--- config.mk ---
export PLATFORM = ihp-sg13g2
export DESIGN_NAME = clk_mon
export DESIGN_NICKNAME = d
export VERILOG_FILES = /design/src/rtl/clk_mon_pkg.sv /design/src/rtl/clk_mon_sync_edge.sv /design/src/rtl/clk_mon.sv
export SDC_FILE = /design/constraint.sdc
export NUM_CORES = 1
export LEC_CHECK = 0
export BUFFER_PORTS_ARGS = -buffer_cell sg13g2_buf_4
export CORE_ASPECT_RATIO = 0.7
export CORE_MARGIN = 20
export CORE_UTILIZATION = 53
export CTS_BUF_LIST = sg13g2_buf_4
export CTS_CLUSTER_DIAMETER = 200
export DETAILED_ROUTE_END_ITERATION = 7
export GPL_TIMING_DRIVEN = 0
export PLACE_DENSITY = 0.83
export SETUP_SLACK_MARGIN = 0.3
export SYNTH_ARGS = -nofsm -noshare
export SYNTH_HDL_FRONTEND = slang
export SYNTH_SLANG_ARGS = --single-unit
--- constraint.sdc ---
create_clock -name clk_i -period 1.22 [get_ports clk_i]
set_input_delay 0.244 -clock clk_i [delete_from_list [all_inputs] [get_ports clk_i]]
set_output_delay 0.244 -clock clk_i [all_outputs]
set_load 0.005 [all_outputs]
--- src/rtl/clk_mon_pkg.sv ---
// Shared types and helpers for the clock monitor and its synchroniser.
package clk_mon_pkg;

    // Default width of the period counter and period_o.
    localparam int unsigned PERIOD_W_DEF = 16;

    // Measurement FSM encoding.
    typedef logic [1:0] state_t;
    localparam state_t ST_IDLE    = 2'd0;
    localparam state_t ST_MEASURE = 2'd1;
    localparam state_t ST_TIMEOUT = 2'd2;

    // Unsigned window test: lo <= val <= hi, where lo = exp_v - tol clamped
    // at 0 and hi = exp_v + tol. Computed one bit wider so hi cannot overflow.
    function automatic logic in_tolerance(input logic [31:0] val,
                                          input logic [31:0] exp_v,
                                          input logic [31:0] tol);
        logic [32:0] lo;
        logic [32:0] hi;
        if (exp_v > tol) begin
            lo = {1'b0, exp_v - tol};
        end else begin
            lo = 33'd0;
        end
        hi = {1'b0, exp_v} + {1'b0, tol};
        in_tolerance = ({1'b0, val} >= lo) && ({1'b0, val} <= hi);
    endfunction

endpackage

--- src/rtl/clk_mon_sync_edge.sv ---
// Two-flop synchroniser plus history flop for an asynchronous input.
// rise_o is a one-cycle, clk_i-domain pulse on each synchronised rising edge.
module sync_edge (
    input  logic clk_i,
    input  logic rst_n_i,
    input  logic async_i,
    output logic rise_o
);

    logic s1_q;
    logic s2_q;
    logic s3_q;

    // Synchroniser chain; s3_q remembers the previous synchronised level.
    always_ff @(posedge clk_i or negedge rst_n_i) begin
        if (!rst_n_i) begin
            s1_q <= 1'b0;
            s2_q <= 1'b0;
            s3_q <= 1'b0;
        end else begin
            s1_q <= async_i;
            s2_q <= s1_q;
            s3_q <= s2_q;
        end
    end

    assign rise_o = s2_q & ~s3_q;

endmodule

--- src/rtl/clk_mon.sv ---
// Clock monitor: measures the period of an asynchronous clock in clk_i cycles,
// offers each measurement on a valid/ready port and reports lock / loss of clock.
module clk_mon
    import clk_mon_pkg::*;
#(
    parameter int unsigned PERIOD_W   = PERIOD_W_DEF,
    parameter int unsigned MAX_PERIOD = 65535,
    parameter int unsigned EXP_PERIOD = 16,
    parameter int unsigned TOL        = 0,
    parameter int unsigned LOCK_CNT   = 4
) (
    input  logic                clk_i,
    input  logic                rst_n_i,
    input  logic                mon_i,
    output logic [PERIOD_W-1:0] period_o,
    output logic                valid_o,
    input  logic                ready_i,
    output logic                overrun_o,
    output logic                edge_o,
    output logic                locked_o,
    output logic                timeout_o
);

    localparam int unsigned         MATCH_W  = $clog2(LOCK_CNT + 1);
    localparam logic [PERIOD_W-1:0] MAX_CNT  = PERIOD_W'(MAX_PERIOD);
    localparam logic [MATCH_W-1:0]  LOCK_VAL = MATCH_W'(LOCK_CNT);

    logic                rise_s;
    logic                capture_s;
    state_t              state_q,   state_d;
    logic [PERIOD_W-1:0] cnt_q,     cnt_d;
    logic [PERIOD_W-1:0] period_q,  period_d;
    logic                valid_q,   valid_d;
    logic                overrun_q, overrun_d;
    logic                edge_q;
    logic                locked_q,  locked_d;
    logic                timeout_q, timeout_d;
    logic [MATCH_W-1:0]  match_q,   match_d;

    sync_edge u_sync_edge (
        .clk_i   (clk_i),
        .rst_n_i (rst_n_i),
        .async_i (mon_i),
        .rise_o  (rise_s)
    );

    // Next-state logic: FSM, period counter, capture/handshake and lock tracking.
    always_comb begin
        state_d   = state_q;
        cnt_d     = cnt_q;
        period_d  = period_q;
        valid_d   = valid_q;
        overrun_d = 1'b0;
        locked_d  = locked_q;
        timeout_d = timeout_q;
        match_d   = match_q;
        capture_s = 1'b0;

        // A completed handshake empties the output register unless a capture
        // below overrides it in the same cycle.
        if (valid_q && ready_i) begin
            valid_d = 1'b0;
        end else begin
            valid_d = valid_q;
        end

        case (state_q)
            ST_IDLE: begin
                // The first edge only arms the counter; no period is known yet.
                if (rise_s) begin
                    state_d = ST_MEASURE;
                    cnt_d   = PERIOD_W'(1);
                end else begin
                    cnt_d   = {PERIOD_W{1'b0}};
                end
            end
            ST_MEASURE: begin
                if (rise_s) begin
                    capture_s = 1'b1;
                    cnt_d     = PERIOD_W'(1);
                end else if (cnt_q == MAX_CNT) begin
                    // Loss of clock: saturate, drop lock, restart matching later.
                    state_d   = ST_TIMEOUT;
                    timeout_d = 1'b1;
                    locked_d  = 1'b0;
                    match_d   = {MATCH_W{1'b0}};
                end else begin
                    cnt_d     = cnt_q + PERIOD_W'(1);
                end
            end
            ST_TIMEOUT: begin
                locked_d = 1'b0;
                match_d  = {MATCH_W{1'b0}};
                // Re-arm on the next edge; the gap is not a valid period.
                if (rise_s) begin
                    state_d   = ST_MEASURE;
                    cnt_d     = PERIOD_W'(1);
                    timeout_d = 1'b0;
                end else begin
                    cnt_d     = cnt_q;
                    timeout_d = 1'b1;
                end
            end
            default: begin
                state_d   = ST_IDLE;
                cnt_d     = {PERIOD_W{1'b0}};
                timeout_d = 1'b0;
                locked_d  = 1'b0;
                match_d   = {MATCH_W{1'b0}};
            end
        endcase

        // New measurement always wins over pending data; flag the loss only
        // if the old value was neither consumed now nor earlier.
        if (capture_s) begin
            period_d  = cnt_q;
            valid_d   = 1'b1;
            overrun_d = valid_q & ~ready_i;
            if (in_tolerance(32'(cnt_q), 32'(EXP_PERIOD), 32'(TOL))) begin
                if (match_q == LOCK_VAL) begin
                    match_d = match_q;
                end else begin
                    match_d = match_q + MATCH_W'(1);
                end
            end else begin
                match_d = {MATCH_W{1'b0}};
            end
            locked_d = (match_d == LOCK_VAL);
        end else begin
            period_d = period_q;
        end
    end

    // State and output registers; reset discards any partial or pending data.
    always_ff @(posedge clk_i or negedge rst_n_i) begin
        if (!rst_n_i) begin
            state_q   <= ST_IDLE;
            cnt_q     <= {PERIOD_W{1'b0}};
            period_q  <= {PERIOD_W{1'b0}};
            valid_q   <= 1'b0;
            overrun_q <= 1'b0;
            edge_q    <= 1'b0;
            locked_q  <= 1'b0;
            timeout_q <= 1'b0;
            match_q   <= {MATCH_W{1'b0}};
        end else begin
            state_q   <= state_d;
            cnt_q     <= cnt_d;
            period_q  <= period_d;
            valid_q   <= valid_d;
            overrun_q <= overrun_d;
            edge_q    <= rise_s;
            locked_q  <= locked_d;
            timeout_q <= timeout_d;
            match_q   <= match_d;
        end
    end

    assign period_o  = period_q;
    assign valid_o   = valid_q;
    assign overrun_o = overrun_q;
    assign edge_o    = edge_q;
    assign locked_o  = locked_q;
    assign timeout_o = timeout_q;

endmodule
==> results of run 1 <==
## kinds of logic (layout without fill, tap and decap cells)
group / count (synthesis) / after routing / synth area share (%)
AO/OA/AOI/OAI: 44 / 44 / 11.6
AND/OR/NAND/NOR: 87 / 87 / 20.9
buffers and inverters: 20 / 131 / 3.78
flip-flops: 45 / 45 / 59.0
multiplexers: 9 / 9 / 4.37
XOR/XNOR: 1 / 1 / 0.388
## per-stage QoR
stage / hold slack [ns] / total power, mW / instance area, um2 / utilization (%)
global placement: 0.185 / 2.52 / 4130 / 64.4
finish: 0.0958 / 3.28 / 5410 / 84.3
floorplan: 0.184 / 2.38 / 3780 / -
global route: 0.0550 / 3.40 / 5410 / 84.3
detailed placement: 0.190 / 2.55 / 4230 / 66.0
CTS: 0.0787 / 3.25 / 5070 / 79.0
## path summary, 6_finish.rpt
kind | startpoint | endpoint | slack, ns
setup / recovery | cnt_q[12] | cnt_q[13] | -0.11
hold / removal | mon_i | u_sync_edge.s1_q | 0.1
setup reg to reg | cnt_q[12] | cnt_q[13] | -0.11
hold reg to reg | u_sync_edge.s1_q | u_sync_edge.s2_q | 0.20
max in group asynchronous | rst_n_i | period_o[11] | 0.33
min in group asynchronous | rst_n_i | state_q[0] | 0.36
## timing repair
| action | in CTS | in global routing |
|---|---|---|
| resized for setup | 55 | 21 |
| cloned | 0 | 0 |
| setup buffers | 35 | 23 |
| endpoints found under the setup margin | 49 | 41 |
| pin swaps | 9 | 14 |
## Yosys cell counts (all sizes together) (6+ instances only)
cell type  instances  area (um2)
mux2               9         163
nand2             29         210
nor2              12        87.1
buf                7        70.8
o21ai             25         227
dfrbpq            45        2200
a21oi              8        72.6
inv               13        70.8
nand4              9        98.0
nand2b             6        54.4
nor4               6        76.2
## critical path, delay by kind of cell, from the launching register on
kind                      cells  cell delay, ns
buffers and inverters         8            0.56
xor gates and xnor gates      1            0.16
DFF                           1            0.19
and+or+nand+nor               3            0.29
## registers in the layout, summed over array words and instances (netlist names)
signal	cells
edge_o	1
timeout_o	1
cnt_q	16
u_sync_edge.s3_q	1
match_q	3
u_sync_edge.s1_q	1
overrun_o	1
period_o	16
state_q	2
locked_o	1
valid_o	1
u_sync_edge.s2_q	1
## metal layers
layer   up-vias  GRT usage [%]  part of all wire [%]
Metal1      977              -                     -
Metal2      918           18.0                    48
Metal5        -              0                  0.17
Metal3      100           12.6                    46
Metal4        7          0.120                   6.1
## power by group
part | internal (mW) | switching [mW] | total [mW]
logic | 0.227 | 0.207 | 0.434
registers | 2.16 | 0.0591 | 2.22
clock network | 0.286 | 0.345 | 0.631
total | 2.67 | 0.610 | 3.28
## final cells by class
type | count | area [um2] | share of cell area [%]
flip-flops and latches | 45 | 2230 | 41.2
plain buffers | 7 | 171 | 3.15
multi-input cells | 141 | 1490 | 27.6
inverters | 13 | 88.9 | 1.64
clock buffers | 9 | 131 | 2.42
repair buffers | 96 | 1260 | 23.4
clock inverters | 6 | 32.7 | 0.604
==> impl_results.md, run 1 <==
- Nets: 317
- Slew @ Worst Pin: 0.398 ns
- Max-fanout violation count: 0
- Post-layout minimum cycle time: 1.33 ns
- WL Metal4: 548 um
- Mapped Cells: 206
- WHS Path Cells: 1
- Endpoints failing setup: 4
- Die H: 110 um
- Max Transition Viols Final: 0
- Final wirelength: 8960 um
- Global placement routability congestion: 0.493
- RSZ-0062 raised after global routing: yes
- Post-Syn Area per Cell: 18.2 um2
- Io pins: 25
- Clk buf depth: 2
- Status: finished with violations
- Power per cell area: 608 nW/um2
- CP max stage delay: 0.19 ns
- Slowest CP cell: dfrbpq_1
- IO buf count: 24
- Failing checks: setup timing
- Core area: 6420 um2
- Relative slew slack: 84.1%
- Total track usage: 7.52%
- Share of layout cells above drive strength 1: 31.9%
- Vias per cell: 6.32
- Hold Fails Final Rpt: 0
- First-pass GRT wire length: 12,700 um
- Synthesized area: 3740 um2
- CTS tree: done
- Yosys reg bits: 45
- R2R cell count: 12
- Num rows: 17
- Via count: 2,002
- Ys flop type: dfrbpq_1
- Root buffer cell: buf_4
- Setup Crit Path Kind: reg -> reg
- Die X: 140 um
- TritonRoute pass-1 iters: 4
- CTS Sinks: 45
- Residual DRC: 0
- Final non-filler cell total: 317
- Net Count, Synth: 210
- Most common cell on crit path: buf_1
- Required @ worst endpoint: 1.33 ns
- Library cells used by synthesis: 27
- Layout area overhead: 44.6%
- Largest net degree at the start of global routing: 9
- Total placed cells including tap cells: 244
- Die area: 15,500 um2
- # diodes: 0
- Crit Path Max Fanout: 2
- Leak: 118 nW
- Routed Antenna Nets: 0
- Tcrit/Tclk final: 109%
- Filler cells: 201
- Clock-pin slew on the worst setup and hold paths: 0.05 ns
- Final worst slack: -0.107 ns
- Sequential share of the synthesized area: 59.0%
- Placement Setup Slack: -0.211 ns
- Hold bufs inserted after CTS: 0
- Post-DP HPWL: 4940 um
- CP Launch Type: register
- Commonest non-fill, non-tap cells in the layout: buf_1 (51), buf_4 (34), dfrbpq_1 (32)
- Commonest non-fill, non-tap cell in the layout: buf_1
- Max cap viols: 0
- Hold Path Class: in -> reg
- TritonCTS Buffers: 9
- Initial antenna violation count: 0
- Vias in the first global route: 1,869
- Clock skew: 0.0125 ns
- Worst VDD drop: 4070 uV
- H-tree depth: 3
- Critical Path AT: 1.43 ns
- Worst-path cell chain: buf_8 -> buf_16 -> nand4_1 -> buf_1 -> buf_1 -> buf_1 -> buf_1 -> buf_1 -> buf_1 -> nand4_1 -> xor2_1 -> nor2_1
- Final global-route overflow total: 0
- Initial core utilization: 58.3%
- Drt wl/cell: 28.3 um
- DR iter-0 viols: 164
- Metal3 WL post-DR: 4090 um
- YS warnings: 1
- Clock insertion delay at the later pin of the skew report: 0.24 ns
- Metal2 wire length: 4310 um
- Peak Freq: 0.754 GHz
- CP Capture Type: register
- Post-Route Setup TNS: -0.200 ns
- Tapcells: 0
Power figures use the tool's default switching activity.
==> inputs of run 2 (changes only) <==
- MAX_ROUTING_LAYER: unset -> Metal4
==> run 2 against run 1 <==
  * The flow still finishes with violations (setup timing)
  * Critical path depth is the same
  * Routed wire length shrank 2.9%
  * Flip-flop and latch count is the same
  * Clock power is essentially flat
  * Final area shrank 1.3%
  * Clock-buffer cell count is the same
  * Non-clock buffer count shrank 4
  * Highest routed layer is now Metal4
==> impl_results.md, run 2 (same netlist as run 1, synthesis figures left out) <==
- Status: finished with violations
- Failing checks: setup timing
- CTS Sinks: 45 (unchanged)
- Slew @ Worst Pin: 0.391 ns (-0.00726 ns)
- WL Metal4: 557 um (+1.6%)
- Critical Path Source: cnt_q[12]
- Logic pwr share: 13.0% (-0.2 points)
- Metal3 WL post-DR: 3990 um (-2.4%)
- Fin util: 83.1% (-1.1 points)
- Power per cell area: 615 nW/um2 (+1.2%)
- Commonest non-fill, non-tap cells in the layout: buf_1 (48), buf_4 (34), dfrbpq_1 (33)
- Largest net degree at the start of global routing: 9 (unchanged)
- Worst VDD drop: 4220 uV (+3.6%)
- Pint: 2.67 mW (-0.25%)
- Setup Crit Path Kind: reg -> reg
- Routed Antenna Nets: 0 (unchanged)
- Global placement routability congestion: 0.608 (+23%)
- Root buffer cell: buf_4
- CP Launch Type: register
- Final wirelength: 8700 um (-2.9%)
- Post-DP HPWL: 4940 um (unchanged)
- Clock insertion delay at the later pin of the skew report: 0.24 ns (about the same)
- First-pass GRT wire length: 12,700 um (+0.28%)
- Layout area overhead: 42.6%
- Residual DRC: 0 (unchanged)
- Nets: 313 (-1.3%)
- Relative slew slack: 84.4% (+0.29 points)
- Initial antenna violation count: 0 (unchanged)
- Die H: 110 um (unchanged)
- Most common cell on crit path: buf_1
- Max-fanout violation count: 0 (unchanged)
- Sw Pwr: 613 uW (+0.47%)
- Num rows: 17 (unchanged)
- Post-layout minimum cycle time: 1.29 ns (-0.0329 ns)
- Hold Path Class: in -> reg
- CTS tree: done
- H-tree depth: 3 (unchanged)
- RSZ-0062 raised after global routing: yes
- Worst-path cell chain: buf_8 -> buf_16 -> nand4_1 -> buf_1 -> buf_1 -> buf_1 -> buf_1 -> buf_1 -> buf_1 -> nand4_1 -> xor2_1 -> nor2_1
- Clock-pin slew on the worst setup and hold paths: 0.05 ns (about the same)
- Total track usage: 10.5% (+2.9 points)
- R2R cell count: 12 (unchanged)
- Clk buf depth: 2 (unchanged)
- Die X: 140 um (unchanged)
- Final global-route overflow total: 0 (unchanged)
- Die area: 15,500 um2 (unchanged)
- Hold Fails Final Rpt: 0 (unchanged)
- Leak: 120 nW (+1.5%)
- Tcrit/Tclk final: 106% (-2.7 points)
- Endpoints failing setup: 4 (unchanged)
- TritonRoute pass-1 iters: 4 (unchanged)
- Metal2 wire length: 4160 um (-3.6%)
- Io pins: 25 (unchanged)
- Vias per cell: 6.27 (-0.69%)
- CP Capture Type: register
- Required @ worst endpoint: 1.33 ns (about the same)
- Max Transition Viols Final: 0 (unchanged)
- Tapcells: 0 (unchanged)
- Post-Route Setup TNS: -0.138 ns (+0.0616 ns)
- Max cap viols: 0 (unchanged)
- Crit Path Max Fanout: 2 (unchanged)
- Share of layout cells above drive strength 1: 31.3% (-0.55 points)
- TritonCTS Buffers: 9 (unchanged)
- Clock power frac: 19.3% (about the same)
- Placement Setup Slack: -0.211 ns (unchanged)
- Part of the power in registers: 67.8% (+0.2 points)
- Peak Freq: 0.773 GHz (+2.5%)
- DR iter-0 viols: 112 (-32%)
- # diodes: 0 (unchanged)
- Slowest CP cell: dfrbpq_1
- Critical Path AT: 1.40 ns (-0.03 ns)
- RR Endpoint: cnt_q[13]
- RR Startpoint: cnt_q[12]
- Reg-to-reg slack, setup: -0.07 ns (+0.03 ns)
- Final total power: 3.28 mW (-0.11%)
- Core area: 6420 um2 (unchanged)
- Clock skew: 0.0112 ns (-0.00134 ns)
- CP max stage delay: 0.19 ns (about the same)
- Crit path to: cnt_q[13]
- Final worst slack: -0.0737 ns (+0.0329 ns)
- Drt wl/cell: 27.8 um (-1.7%)
- IO buf count: 24 (unchanged)
- Vias in the first global route: 1,882 (+0.70%)
- Initial core utilization: 58.3% (unchanged)
- Via count: 1,963 (-1.9%)
- Commonest non-fill, non-tap cell in the layout: buf_1
- Switching Fraction: 18.7% (+0.11 points)
==> run 2: worst max-delay path, delay by kind of cell (launching register included) <==
family                    cells  cell delay [ns]
xor gates and xnor gates      1             0.16
buffers and inverters         8             0.55
DFF                           1             0.19
and+or+nand+nor               3             0.28
==> run 2: per-layer routing <==
metal   GRT usage [%]  up-vias  part of all wire [%]
Metal3           12.4       84                    46
Metal4          0.180        0                   6.4
Metal5              -        -                     0
Metal1              -      970                     -
Metal2           18.2      909                    48
==> run 2: per-stage QoR <==
step / cells / cell area (um2) / hold WS [ns]
floorplan: 206 / 3780 / 0.184
global placement: 230 / 4130 / 0.185
detailed placement: 244 / 4230 / 0.190
CTS: 294 / 5070 / 0.0787
global route: 313 / 5330 / 0.0596
finish: 313 / 5330 / 0.0926
==> run 2: repair_timing <==
action	4_1_cts	5_1_grt
gates cloned	0	0
pin swaps	9	14
gates resized for setup	55	20
endpoints found under the setup margin	49	41
setup buffers	35	19
hold buffers	0	0
endpoints found under the hold margin	0	0
==> run 2: power groups by stage <==
stage,logic (mW),clock network (mW),registers (mW)
6_report,0.425,0.632,2.22
3_3_place_gp,0.269,0,2.25
3_5_place_dp,0.289,0,2.26
5_1_grt,0.464,0.699,2.23
2_1_floorplan,0.145,0,2.24
4_1_cts,0.397,0.643,2.21
==> run 2: worst min-delay path by stage <==
stage / from / slack [ns] / to / cells past startpoint
finish: mon_i / 0.09 / u_sync_edge.s1_q / 1
global route: mon_i / 0.06 / u_sync_edge.s1_q / 1
CTS: mon_i / 0.08 / u_sync_edge.s1_q / 1
detailed placement: u_sync_edge.s1_q / 0.19 / u_sync_edge.s2_q / 0
global placement: u_sync_edge.s1_q / 0.19 / u_sync_edge.s2_q / 0
floorplan: u_sync_edge.s1_q / 0.18 / u_sync_edge.s2_q / 0
==> run 2: cell type report <==
| type | count | area, um2 |
|---|---|---|
| Timing Repair Buffer | 92 | 1200 |
| Buffer | 7 | 171 |
| Multi-Input combinational cell | 141 | 1490 |
| Clock buffer | 9 | 131 |
| Inverter | 13 | 88.9 |
| Clock inverter | 6 | 32.7 |
| Fill cell | 212 | 1080 |
| Sequential cell | 45 | 2230 |
